<file path="src/rtl/ecall_io_sequencer.sv">
// ecall_io_sequencer: stalls the CPU across ecall I/O and sequences button, switches, segment writes and a0 write-back
module ecall_io_sequencer #(
  parameter logic [19:0] DEBOUNCE_CYCLES = 20'd500000,
  parameter logic [11:0] OP_PRINT_INT = 12'd1,
  parameter logic [11:0] OP_READ_INT = 12'd5,
  parameter logic [11:0] OP_EXIT = 12'd10
) (
  input  logic        clk,
  input  logic        rst,
  input  logic        ecall_valid,
  input  logic [11:0] ecall_op,
  input  logic [31:0] a0_data,
  input  logic        conf_btn,
  input  logic [11:0] switch_data,
  output logic        stall,
  output logic        wb_en,
  output logic [31:0] wb_data,
  output logic        seg_we,
  output logic [31:0] seg_data,
  output logic        halted
);
  localparam int CW = $clog2(int'(DEBOUNCE_CYCLES) + 1);
  localparam logic [CW-1:0] LAST = CW'(DEBOUNCE_CYCLES - 20'd1);
  typedef enum logic [2:0] {IDLE, WAIT_REL, WAIT_PRESS, COMMIT, PRINT, HALT} state_t;
  state_t state;
  logic sync1, sync2, btn_db, btn_prev, btn_rise;
  logic [CW-1:0] cnt;
  always_ff @(posedge clk) begin
    if (rst) begin
      sync1 <= 1'b0;
      sync2 <= 1'b0;
      btn_db <= 1'b0;
      btn_prev <= 1'b0;
      btn_rise <= 1'b0;
      cnt <= '0;
    end else begin
      sync1 <= conf_btn;
      sync2 <= sync1;
      btn_prev <= btn_db;
      btn_rise <= btn_db & ~btn_prev;
      if (sync2 == btn_db) cnt <= '0;
      else if (cnt == LAST) begin
        btn_db <= ~btn_db;
        cnt <= '0;
      end else cnt <= cnt + CW'(1);
    end
  end
  // a press already held at the ecall must be released first, so only a fresh rise commits
  always_ff @(posedge clk) begin
    if (rst) begin
      state <= IDLE;
      wb_en <= 1'b0;
      seg_we <= 1'b0;
      halted <= 1'b0;
      wb_data <= '0;
      seg_data <= '0;
    end else begin
      wb_en <= 1'b0;
      seg_we <= 1'b0;
      case (state)
        IDLE: if (ecall_valid) begin
          if (ecall_op == OP_READ_INT) state <= btn_db ? WAIT_REL : WAIT_PRESS;
          else if (ecall_op == OP_PRINT_INT) begin
            seg_data <= a0_data;
            seg_we <= 1'b1;
            state <= PRINT;
          end else if (ecall_op == OP_EXIT) begin
            halted <= 1'b1;
            state <= HALT;
          end
        end
        WAIT_REL: if (!btn_db) state <= WAIT_PRESS;
        WAIT_PRESS: if (btn_rise) begin
          wb_data <= {20'h0, switch_data};
          wb_en <= 1'b1;
          state <= COMMIT;
        end
        COMMIT, PRINT: state <= IDLE;
        default: state <= HALT;
      endcase
    end
  end
  assign stall = (state == IDLE && ecall_valid &&
                  (ecall_op == OP_READ_INT || ecall_op == OP_PRINT_INT || ecall_op == OP_EXIT)) ||
                 state == WAIT_REL || state == WAIT_PRESS || state == HALT;
endmodule

</file>
<file path="config.mk">
export PLATFORM = ihp-sg13g2
export DESIGN_NAME = ecall_io_sequencer
export DESIGN_NICKNAME = d
export VERILOG_FILES = /design/src/rtl/ecall_io_sequencer.sv
export SDC_FILE = /design/constraint.sdc
export NUM_CORES = 1
export LEC_CHECK = 0
export ABC_AREA = 0
export BUFFER_PORTS_ARGS = -buffer_cell sg13g2_buf_2
export CAP_MARGIN = 20
export CORE_ASPECT_RATIO = 1.75
export CORE_UTILIZATION = 39
export CTS_BUF_LIST = sg13g2_buf_8
export CTS_CLUSTER_DIAMETER = 80
export DETAILED_ROUTE_END_ITERATION = 8
export GPL_TIMING_DRIVEN = 0
export PLACE_DENSITY = 0.72
export SYNTH_ARGS = -nofsm -noshare
export SYNTH_HDL_FRONTEND = slang
export SYNTH_SLANG_ARGS = --single-unit
</file>
<file path="constraint.sdc">
create_clock -name clk -period 3.4 [get_ports clk]
set_input_delay 0.34 -clock clk [delete_from_list [all_inputs] [get_ports clk]]
set_output_delay 0.34 -clock clk [all_outputs]
set_load 0.02 [all_outputs]
</file>
After elaboration in Yosys (flattened, before gate mapping). Cells that the tools add are included.

Flip-flop bits (word level): 74. Word-level logic and storage cells: 63.

Add/sub/neg operators: 1. Equality and inequality tests: 14. Multiplexer cells: 10. Bitwise gates (word level): 9. Reductions and logical operators: 17.

Operator list (number): 19-bit by 1-bit adder with 19-bit output (second input constant) (1); 19-bit == test (second input constant) (1); 3-bit two-way mux (6); 12-bit by 1-bit == test with 1-bit output (second input constant) (1); 12-bit by 3-bit == test with 1-bit output (second input constant) (1); 12-bit by 4-bit == test with 1-bit output (second input constant) (1); 3-bit one-hot mux with 4 select lines (1); 1-bit NOT (8); 4-bit AND reduction (2); 3-bit by 2-bit == test with 1-bit output (second input constant) (2); 3-bit == test (second input constant) (2); 2-bit != test (second input constant) (3); 1-bit logical OR (5); 5-bit AND reduction (1); 4-bit != test (second input constant) (1); 2-bit AND reduction (2); 2-bit OR reduction (2); 4-bit OR reduction (1); 3-bit by 1-bit == test with 1-bit output (second input constant) (1); 3-bit logical NOT (1); 3-bit OR reduction (1); 1-bit logical AND (2); 1-bit two-way mux (2); 2-bit two-way mux (1); other kinds (2) (2).

Depth between registers and ports, before layout. Gate-level depths: netlist of run 1.

Depth in word-level cells: 7. Mapped depth: 7. Depth with buffers taken out: 5.

Least setup slack after synthesis of run 1. Ideal clock, no wire load.

Path type: input to output. Start point: input ecall_op[10]. End point: output stall. Arrival: 1.016 ns. Required time: 3.060 ns. Slack: 2.044 ns. Cell stages on the path: 5. Cell sequence: nor4_2 nand3_1 a21oi_1 o21ai_1 o21ai_1.

Longest elaborated chain between the ends: 7. Elaborated cells on any way between the ends: 9. Those cells by class: eq/ne: 3; reduce/logical: 6.

RTL lines: start: declaration (line 11) `input logic [11:0] ecall_op,`; 12-bit by 3-bit == test with 1-bit output / 12-bit by 1-bit == test with 1-bit output (equally long branches) (line 84) `(ecall_op == OP_READ_INT || ecall_op == OP_PRINT_INT || ecall_op == OP_EXIT)) ||`; 1-bit logical OR (line 84); 1-bit logical OR (*) (line 84); 1-bit logical AND (*) (line 83) `assign stall = (state == IDLE && ecall_valid &&`; 1-bit logical OR (*) (line 84); 1-bit logical OR (*) (2 in series) (line 85) `state == WAIT_REL || state == WAIT_PRESS || state == HALT;`; end: declaration (line 15) `output logic stall,`.

Mark *: on every way between the ends. The rest lies on a longest branch, timed or not.

Worst setup path after layout of run 1.
Start point: register state[1]. End point: register seg_data[25].

Longest elaborated chain between the ends: 2.

RTL lines: start: declaration (line 25) `state_t state;`; start signal: assignment (line 62) `if (ecall_op == OP_READ_INT) state <= btn_db ? WAIT_REL : WAIT_PRESS;`; 3-bit logical NOT (line 60) `case (state)`; 4-bit AND reduction (no line); end signal: assignment (line 64) `seg_data <= a0_data;`; end: declaration (line 19) `output logic [31:0] seg_data,`.

No other way between the ends. A chain may end at the register's enable or synchronous reset.

==> results of run 1 <==
area by class of cell:
type	instances	area share (%)
sequential	74	41.2
multi-input combinational	253	29.1
timing repair buffer	121	12.2
tie	94	7.74
clock buffer	17	4.55
buffer	37	4.51
clock inverter	6	0.371
inverter	6	0.371
sequential cells by signal, indices dropped and copies added, names as in the netlist:
register and flops:
wb_en 1, cnt 19, btn_rise 1, state 3, btn_prev 1, btn_db 1, wb_data 12, halted 1
seg_we 1, seg_data 32, sync1 1, sync2 1
metal layers:
layer   part of all wire (%)  track usage [%]  vias to the layer above
Metal5                     0                0                        -
Metal4                   1.4                0                        0
Metal3                    39             9.74                       37
Metal2                    60             19.7                     1249
Metal1                     -                -                     1647
stage by stage:
| stage | util (%) | setup slack [ns] |
|---|---|---|
| global route | 52.9 | 1.60 |
| floorplan | - | 2.04 |
| CTS | 52.9 | 1.72 |
| detailed placement | 50.3 | 1.53 |
| finish | 52.9 | 1.72 |
| global placement | 49.6 | 1.80 |
how the worst max path moves through the flow:
stage | startpoint | end | slack [ns] | cells past startpoint
4_1_cts | state[1] | seg_data[25] | 1.72 | 7
6_report | state[1] | seg_data[25] | 1.72 | 7
3_5_place_dp | ecall_op[10] | seg_data[25] | 1.53 | 8
3_3_place_gp | ecall_op[10] | stall | 1.80 | 7
2_1_floorplan | ecall_op[10] | stall | 2.04 | 5
5_1_grt | state[1] | seg_data[25] | 1.60 | 7
cells in the final DEF (no fill, tap or decap), types with 4 or more instances in the layout:
| cell type | n |
|---|---|
| a21oi_1 | 19 |
| a21oi_2 | 30 |
| and2_1 | 6 |
| and4_1 | 5 |
| buf_1 | 39 |
| buf_2 | 108 |
| buf_4 | 5 |
| buf_8 | 22 |
| dfrbpq_1 | 74 |
| inv_1 | 12 |
| nand2_1 | 67 |
| nand2_2 | 32 |
| nand3_1 | 7 |
| nand4_1 | 4 |
| nor2_1 | 28 |
| nor2b_1 | 4 |
| nor3_1 | 4 |
| nor4_1 | 5 |
| o21ai_1 | 5 |
| tiehi | 74 |
| tielo | 20 |
| xnor2_1 | 12 |
| xor2_1 | 7 |
cell families (layout without fill, tap and decap cells):
group	Yosys count	in the layout	synth area share (%)
AO/OA/AOI/OAI	58	58	10.6
other	2	94	0.219
XOR/XNOR	19	19	4.16
multiplexers	1	1	0.273
buffers and inverters	43	187	6.48
flip-flops	74	74	54.6
AND/OR/NAND/NOR	175	175	23.7
critical path, delay by kind of cell (launching register included):
| family | cells | cell delay, ns |
|---|---|---|
| AOI/OAI and AO/OA | 1 | 0.08 |
| buffers and inverters | 3 | 0.57 |
| DFF | 1 | 0.23 |
| and+or+nand+nor | 3 | 0.67 |
report_power, final:
group	internal [mW]	switching, mW
Sequential	1.18	0.000598
Combinational	0.0274	0.0416
Clock	0.368	0.227
==> results.py, run 1 <==
metrics = {
    "run_status": {
        "outcome": "finished, violations left",
        "violations": "max-fanout violations",
    },
    "synth": {
        "ys_seq_area_share_pct": 54.6,
        "netlist_top_cells_count": "dfrbpq_1, nand2_1, nand2_2, a21oi_2, nor2_1",
        "ys_seq_elements": 74,
        "yosysTopAreaCell": "dfrbpq_1",
        "yosys_warnings": 1,
        "synth.most_common_cell": "dfrbpq_1",
        "synth_cell_type_count": 34,
        "synthesis.area_sq_um": 6640,
        "synthFlopType": "dfrbpq_1",
        "synthTopCellsByArea": "dfrbpq_1, nand2_1, a21oi_2",
        "postSynthCellCount": 372,
        "syn_avg_cell_area_sq_um": 17.8,
        "synth_top_area_share_pct": 54.6,
    },
    "layout": {
        "area_delta_synth_final_pct": 32.7,
        "seqCellArea_sq_um": 3630,
        "drive_above_1_share_pct": 33.1,
        "final_cells": 608,
        "antenna_cells": 0,
        "multi_input_area_sq_um": 2570,
        "post-route-cell-area_sq_um": 8810,
        "fin_nets": 664,
        "fillers": 948,
    },
    "place": {
        "io_buffers": 106,
        "dp.cells": 585,
        "gp_congestion": 0.568,
        "dpl_cell_area_sq_um": 8380,
        "dpl.hpwl_mm": 11.7,
    },
    "hold_path": {
        "hp-class": "reg2reg",
        "hold_depth": 1,
        "hp-start": "btn_prev",
        "hold_path_end": "btn_rise",
    },
    "route": {
        "drt.antenna.violating_nets": 0,
        "avgViaCountPerCell": 4.82,
        "routed-wl-metal3_mm": 5.35,
        "dr.first_iter.drc_count": 165,
        "drt_wl_total_mm": 13.8,
        "first_pass_iters": 4,
        "drc": 0,
        "metal2_length_mm": 8.26,
        "dr_wl_metal4_microns": 200,
        "routedWlPerCell_microns": 22.7,
        "vias": 2933,
    },
    "critical_path": {
        "path_cells": "inv_1 > nand2_2 > nor4_2 > buf_8 > buf_1 > nand2_2 > a21oi_2",
        "cp_max_fo": 8,
        "worstPathRequired_ns": 3.49,
        "cpMostUsedCell": "nand2_2",
        "cp_slowest_cell": "nor4_2",
        "timing.rr.start": "state[1]",
        "r2r-end": "seg_data[25]",
        "r2r_slack_ns": 1.72,
        "r2r_cells": 7,
        "critical_path_class": "reg2reg",
        "cp-end-kind": "flip-flop",
        "worst_path_largest_cell_delay_ns": 0.42,
        "start_kind": "flip-flop",
        "crit_arrival_ns": 1.77,
    },
    "floorplanning": {
        "die-area_sq_um": 27700,
        "n_tap_cell": 0,
        "fp.dieH_microns": 208,
        "ios": 128,
        "rows": 45,
        "core_area_sq_um": 16700,
        "initial_core_util_pct": 39.8,
        "die_x_microns": 134,
    },
    "sta": {
        "hold_viol_final": 0,
        "min_period_ns": 1.68,
        "fin_skew_ns": 0.00242,
        "setup_viol": 0,
        "holdWs_ns": 0.232,
        "fin_setup_tns_ns": 0,
        "rsz0062_at_grt": "false",
        "fmax_mhz": 596,
        "drv_fanout": 1,
        "fin_crit_sh_pct": 49.3,
        "slew_violations": 0,
        "worst_pin_slew_ns": 0.459,
        "relSlewSlack_pct": 81.7,
    },
    "run": {
        "max_cap_violations": 0,
    },
    "clock_tree": {
        "cts_resized": 0,
        "cts_tree": "done",
        "numCtsBuffers": 17,
        "clock_path_buffers": 2,
        "clock_latency_ns": 0.22,
        "postCtsSetupBuffers": 0,
        "cts.sinks": 74,
        "clkTransAtPathRegs_ns": 0.03,
        "h-tree-depth": 4,
        "clock-root-buffer": "buf_8",
        "ctsHoldBuffers": 0,
    },
    "pwr": {
        "p_total_mw": 1.85,
        "power_leakage_nw": 535,
        "powerDensity_nw_per_um2": 210,
        "ir_drop_v": 0.00230,
    },
    "grt": {
        "grt_pass1_vias": 3203,
        "grt_pass1_wl_mm": 21.4,
        "grt_max_degree": 17,
        "grt_remaining_overflow": 0,
        "grt_usage_pct": 7.06,
        "antenna_found_initial": 0,
    },
}
No activity file was read; power rests on OpenSTA's default activity.
==> run 2, diff against run 1 <==
PLACE_DENSITY = 0.75   (was 0.72)
clock period = 1.52 ns   (was 3.4 ns; I/O delays follow)
==> results.py, run 2 (synthesis results as in run 1) <==
metrics = {
    "critical_path": {
        "cp-end-kind": "flip-flop",
        "r2r_cells": 9,
        "start_kind": "flip-flop",
        "worstPathRequired_ns": 1.63,
        "cp_max_fo": 8,
        "timing.rr.start": "cnt[0]",
        "r2r_slack_ns": 0.12,
        "crit_arrival_ns": 1.50,
        "r2r-end": "cnt[7]",
        "critical_path_class": "reg2reg",
    },
    "floorplanning": {
        "ios": 128,
        "fp.dieH_microns": 208,
        "initial_core_util_pct": 39.8,
        "die-area_sq_um": 27700,
        "rows": 45,
        "n_tap_cell": 0,
        "die_x_microns": 134,
        "core_area_sq_um": 16700,
    },
    "place": {
        "dpl.hpwl_mm": 12.0,
        "dpl_cell_area_sq_um": 8380,
        "gp_congestion": 0.575,
        "io_buffers": 106,
        "dp.cells": 585,
        "dp_slack_ns": -0.147,
    },
    "hold_path": {
        "hp-start": "rst",
        "hold_path_end": "btn_prev",
        "hold_depth": 2,
        "hp-class": "in2reg",
    },
    "sta": {
        "relSlewSlack_pct": 89.0,
        "drv_fanout": 1,
        "min_period_ns": 1.40,
        "fin_skew_ns": 0.00346,
        "setup_viol": 0,
        "fin_ws_ns": 0.124,
        "slew_violations": 0,
        "rsz0062_at_grt": "false",
        "hold_viol_final": 0,
        "fmax_mhz": 716,
        "worst_pin_slew_ns": 0.277,
        "fin_crit_sh_pct": 91.8,
    },
    "clock_tree": {
        "cts.sinks": 74,
        "numCtsBuffers": 17,
        "h-tree-depth": 4,
        "ctsHoldBuffers": 0,
        "clkTransAtPathRegs_ns": 0.03,
        "cts_tree": "done",
        "clock_path_buffers": 2,
        "clock_latency_ns": 0.22,
        "clock-root-buffer": "buf_8",
    },
    "layout": {
        "post-route-cell-area_sq_um": 8880,
        "utilization_pct": 53.3,
        "antenna_cells": 0,
        "drive_above_1_share_pct": 34.7,
        "fillers": 937,
        "fin_nets": 667,
        "largest_reg_flops": 32,
        "top_register": "seg_data",
        "final_common_cell": "buf_2",
        "final_cell_mix": "buf_2, tiehi, dfrbpq_1",
        "final_cells": 611,
        "area_delta_synth_final_pct": 33.8,
        "top_regs": "seg_data x32, cnt x19, wb_data x12",
    },
    "route": {
        "vias": 2939,
        "avgViaCountPerCell": 4.81,
        "dr.first_iter.drc_count": 133,
        "routedWlPerCell_microns": 23.3,
        "dr_wl_metal4_microns": 146,
        "drt.antenna.violating_nets": 0,
        "drt_wl_total_mm": 14.2,
        "first_pass_iters": 4,
        "metal2_length_mm": 8.75,
        "routed-wl-metal3_mm": 5.32,
        "drc": 0,
    },
    "run_status": {
        "outcome": "finished, violations left",
        "violations": "max-fanout violations",
    },
    "run": {
        "max_cap_violations": 0,
    },
    "grt": {
        "grt_pass1_wl_mm": 21.8,
        "antenna_found_initial": 0,
        "grt_remaining_overflow": 0,
        "grt_usage_pct": 7.33,
        "grt_max_degree": 17,
        "grt_pass1_vias": 3098,
    },
    "pwr": {
        "powerDensity_nw_per_um2": 466,
        "ir_drop_v": 0.00541,
        "power_leakage_nw": 531,
    },
}
[run 2: changes by cell type in the layout (fill, tap and decap cells not counted), moves of 2 or more]
cell,delta
dfrbpq_2,+3
buf_1,-2
buf_2,+3
dfrbpq_1,-3
[run 2: worst max path at each step]
stage | from | to | slack (ns) | cells past startpoint
after floorplan | ecall_op[10] | seg_data[17] | 0.37 | 6
after global placement | ecall_op[10] | seg_data[18] | 0.11 | 7
after detailed placement | ecall_op[10] | seg_data[25] | -0.15 | 8
after CTS | cnt[1] | cnt[7] | 0.003 | 9
after global routing | state[1] | seg_data[11] | 0.005 | 8
final | cnt[0] | cnt[7] | 0.12 | 9
[run 2: layout make-up]
class                      count  area, sq um  area share [%]
buffer                        37          397            4.47
clock buffer                  17          401            4.52
clock inverter                 6         32.7           0.368
timing repair buffer         124         1120            12.6
tie                           94          682            7.68
inverter                       6         32.7           0.368
sequential                    74         3630            40.9
multi-input combinational    253         2580            29.1
[run 2: worst max-delay path, stage by stage, from the launching register on]
cell and delay [ns]:
dfrbpq_2 0.22, and4_2 0.20, and2_2 0.13, nand4_1 0.17
nand2b_1 0.08, buf_2 0.09, buf_2 0.12, buf_4 0.12
buf_4 0.11, nor2_1 0.05
[run 2: stage by stage]
step	total power [mW]	setup TNS [ns]	hold slack, ns
floorplan	2.74	0	0.214
global placement	2.81	0	0.220
detailed placement	2.81	-3.93	0.227
CTS	4.17	0	0.0630
global route	4.27	0	0.0584
finish	4.14	0	0.0676
[run 2: timing repair]
action                                 4_1_cts  5_1_grt
setup buffers                                2        1
gates resized for setup                      4        7
pin swaps                                    1        2
setup endpoints to repair                   32       16
endpoints found under the hold margin        0        0
[run 2: layer usage]
metal,global-route usage (%),vias to the layer above,part of all wire (%)
Metal5,0,-,0
Metal3,9.49,39,37
Metal4,0.0676,0,1.0
Metal1,-,1652,-
Metal2,21.2,1248,62
[run 2: power by group]
group	internal [mW]	switching, mW
combinational	0.0619	0.0947
sequential	2.64	0.00145
clock	0.824	0.517
total	3.53	0.614
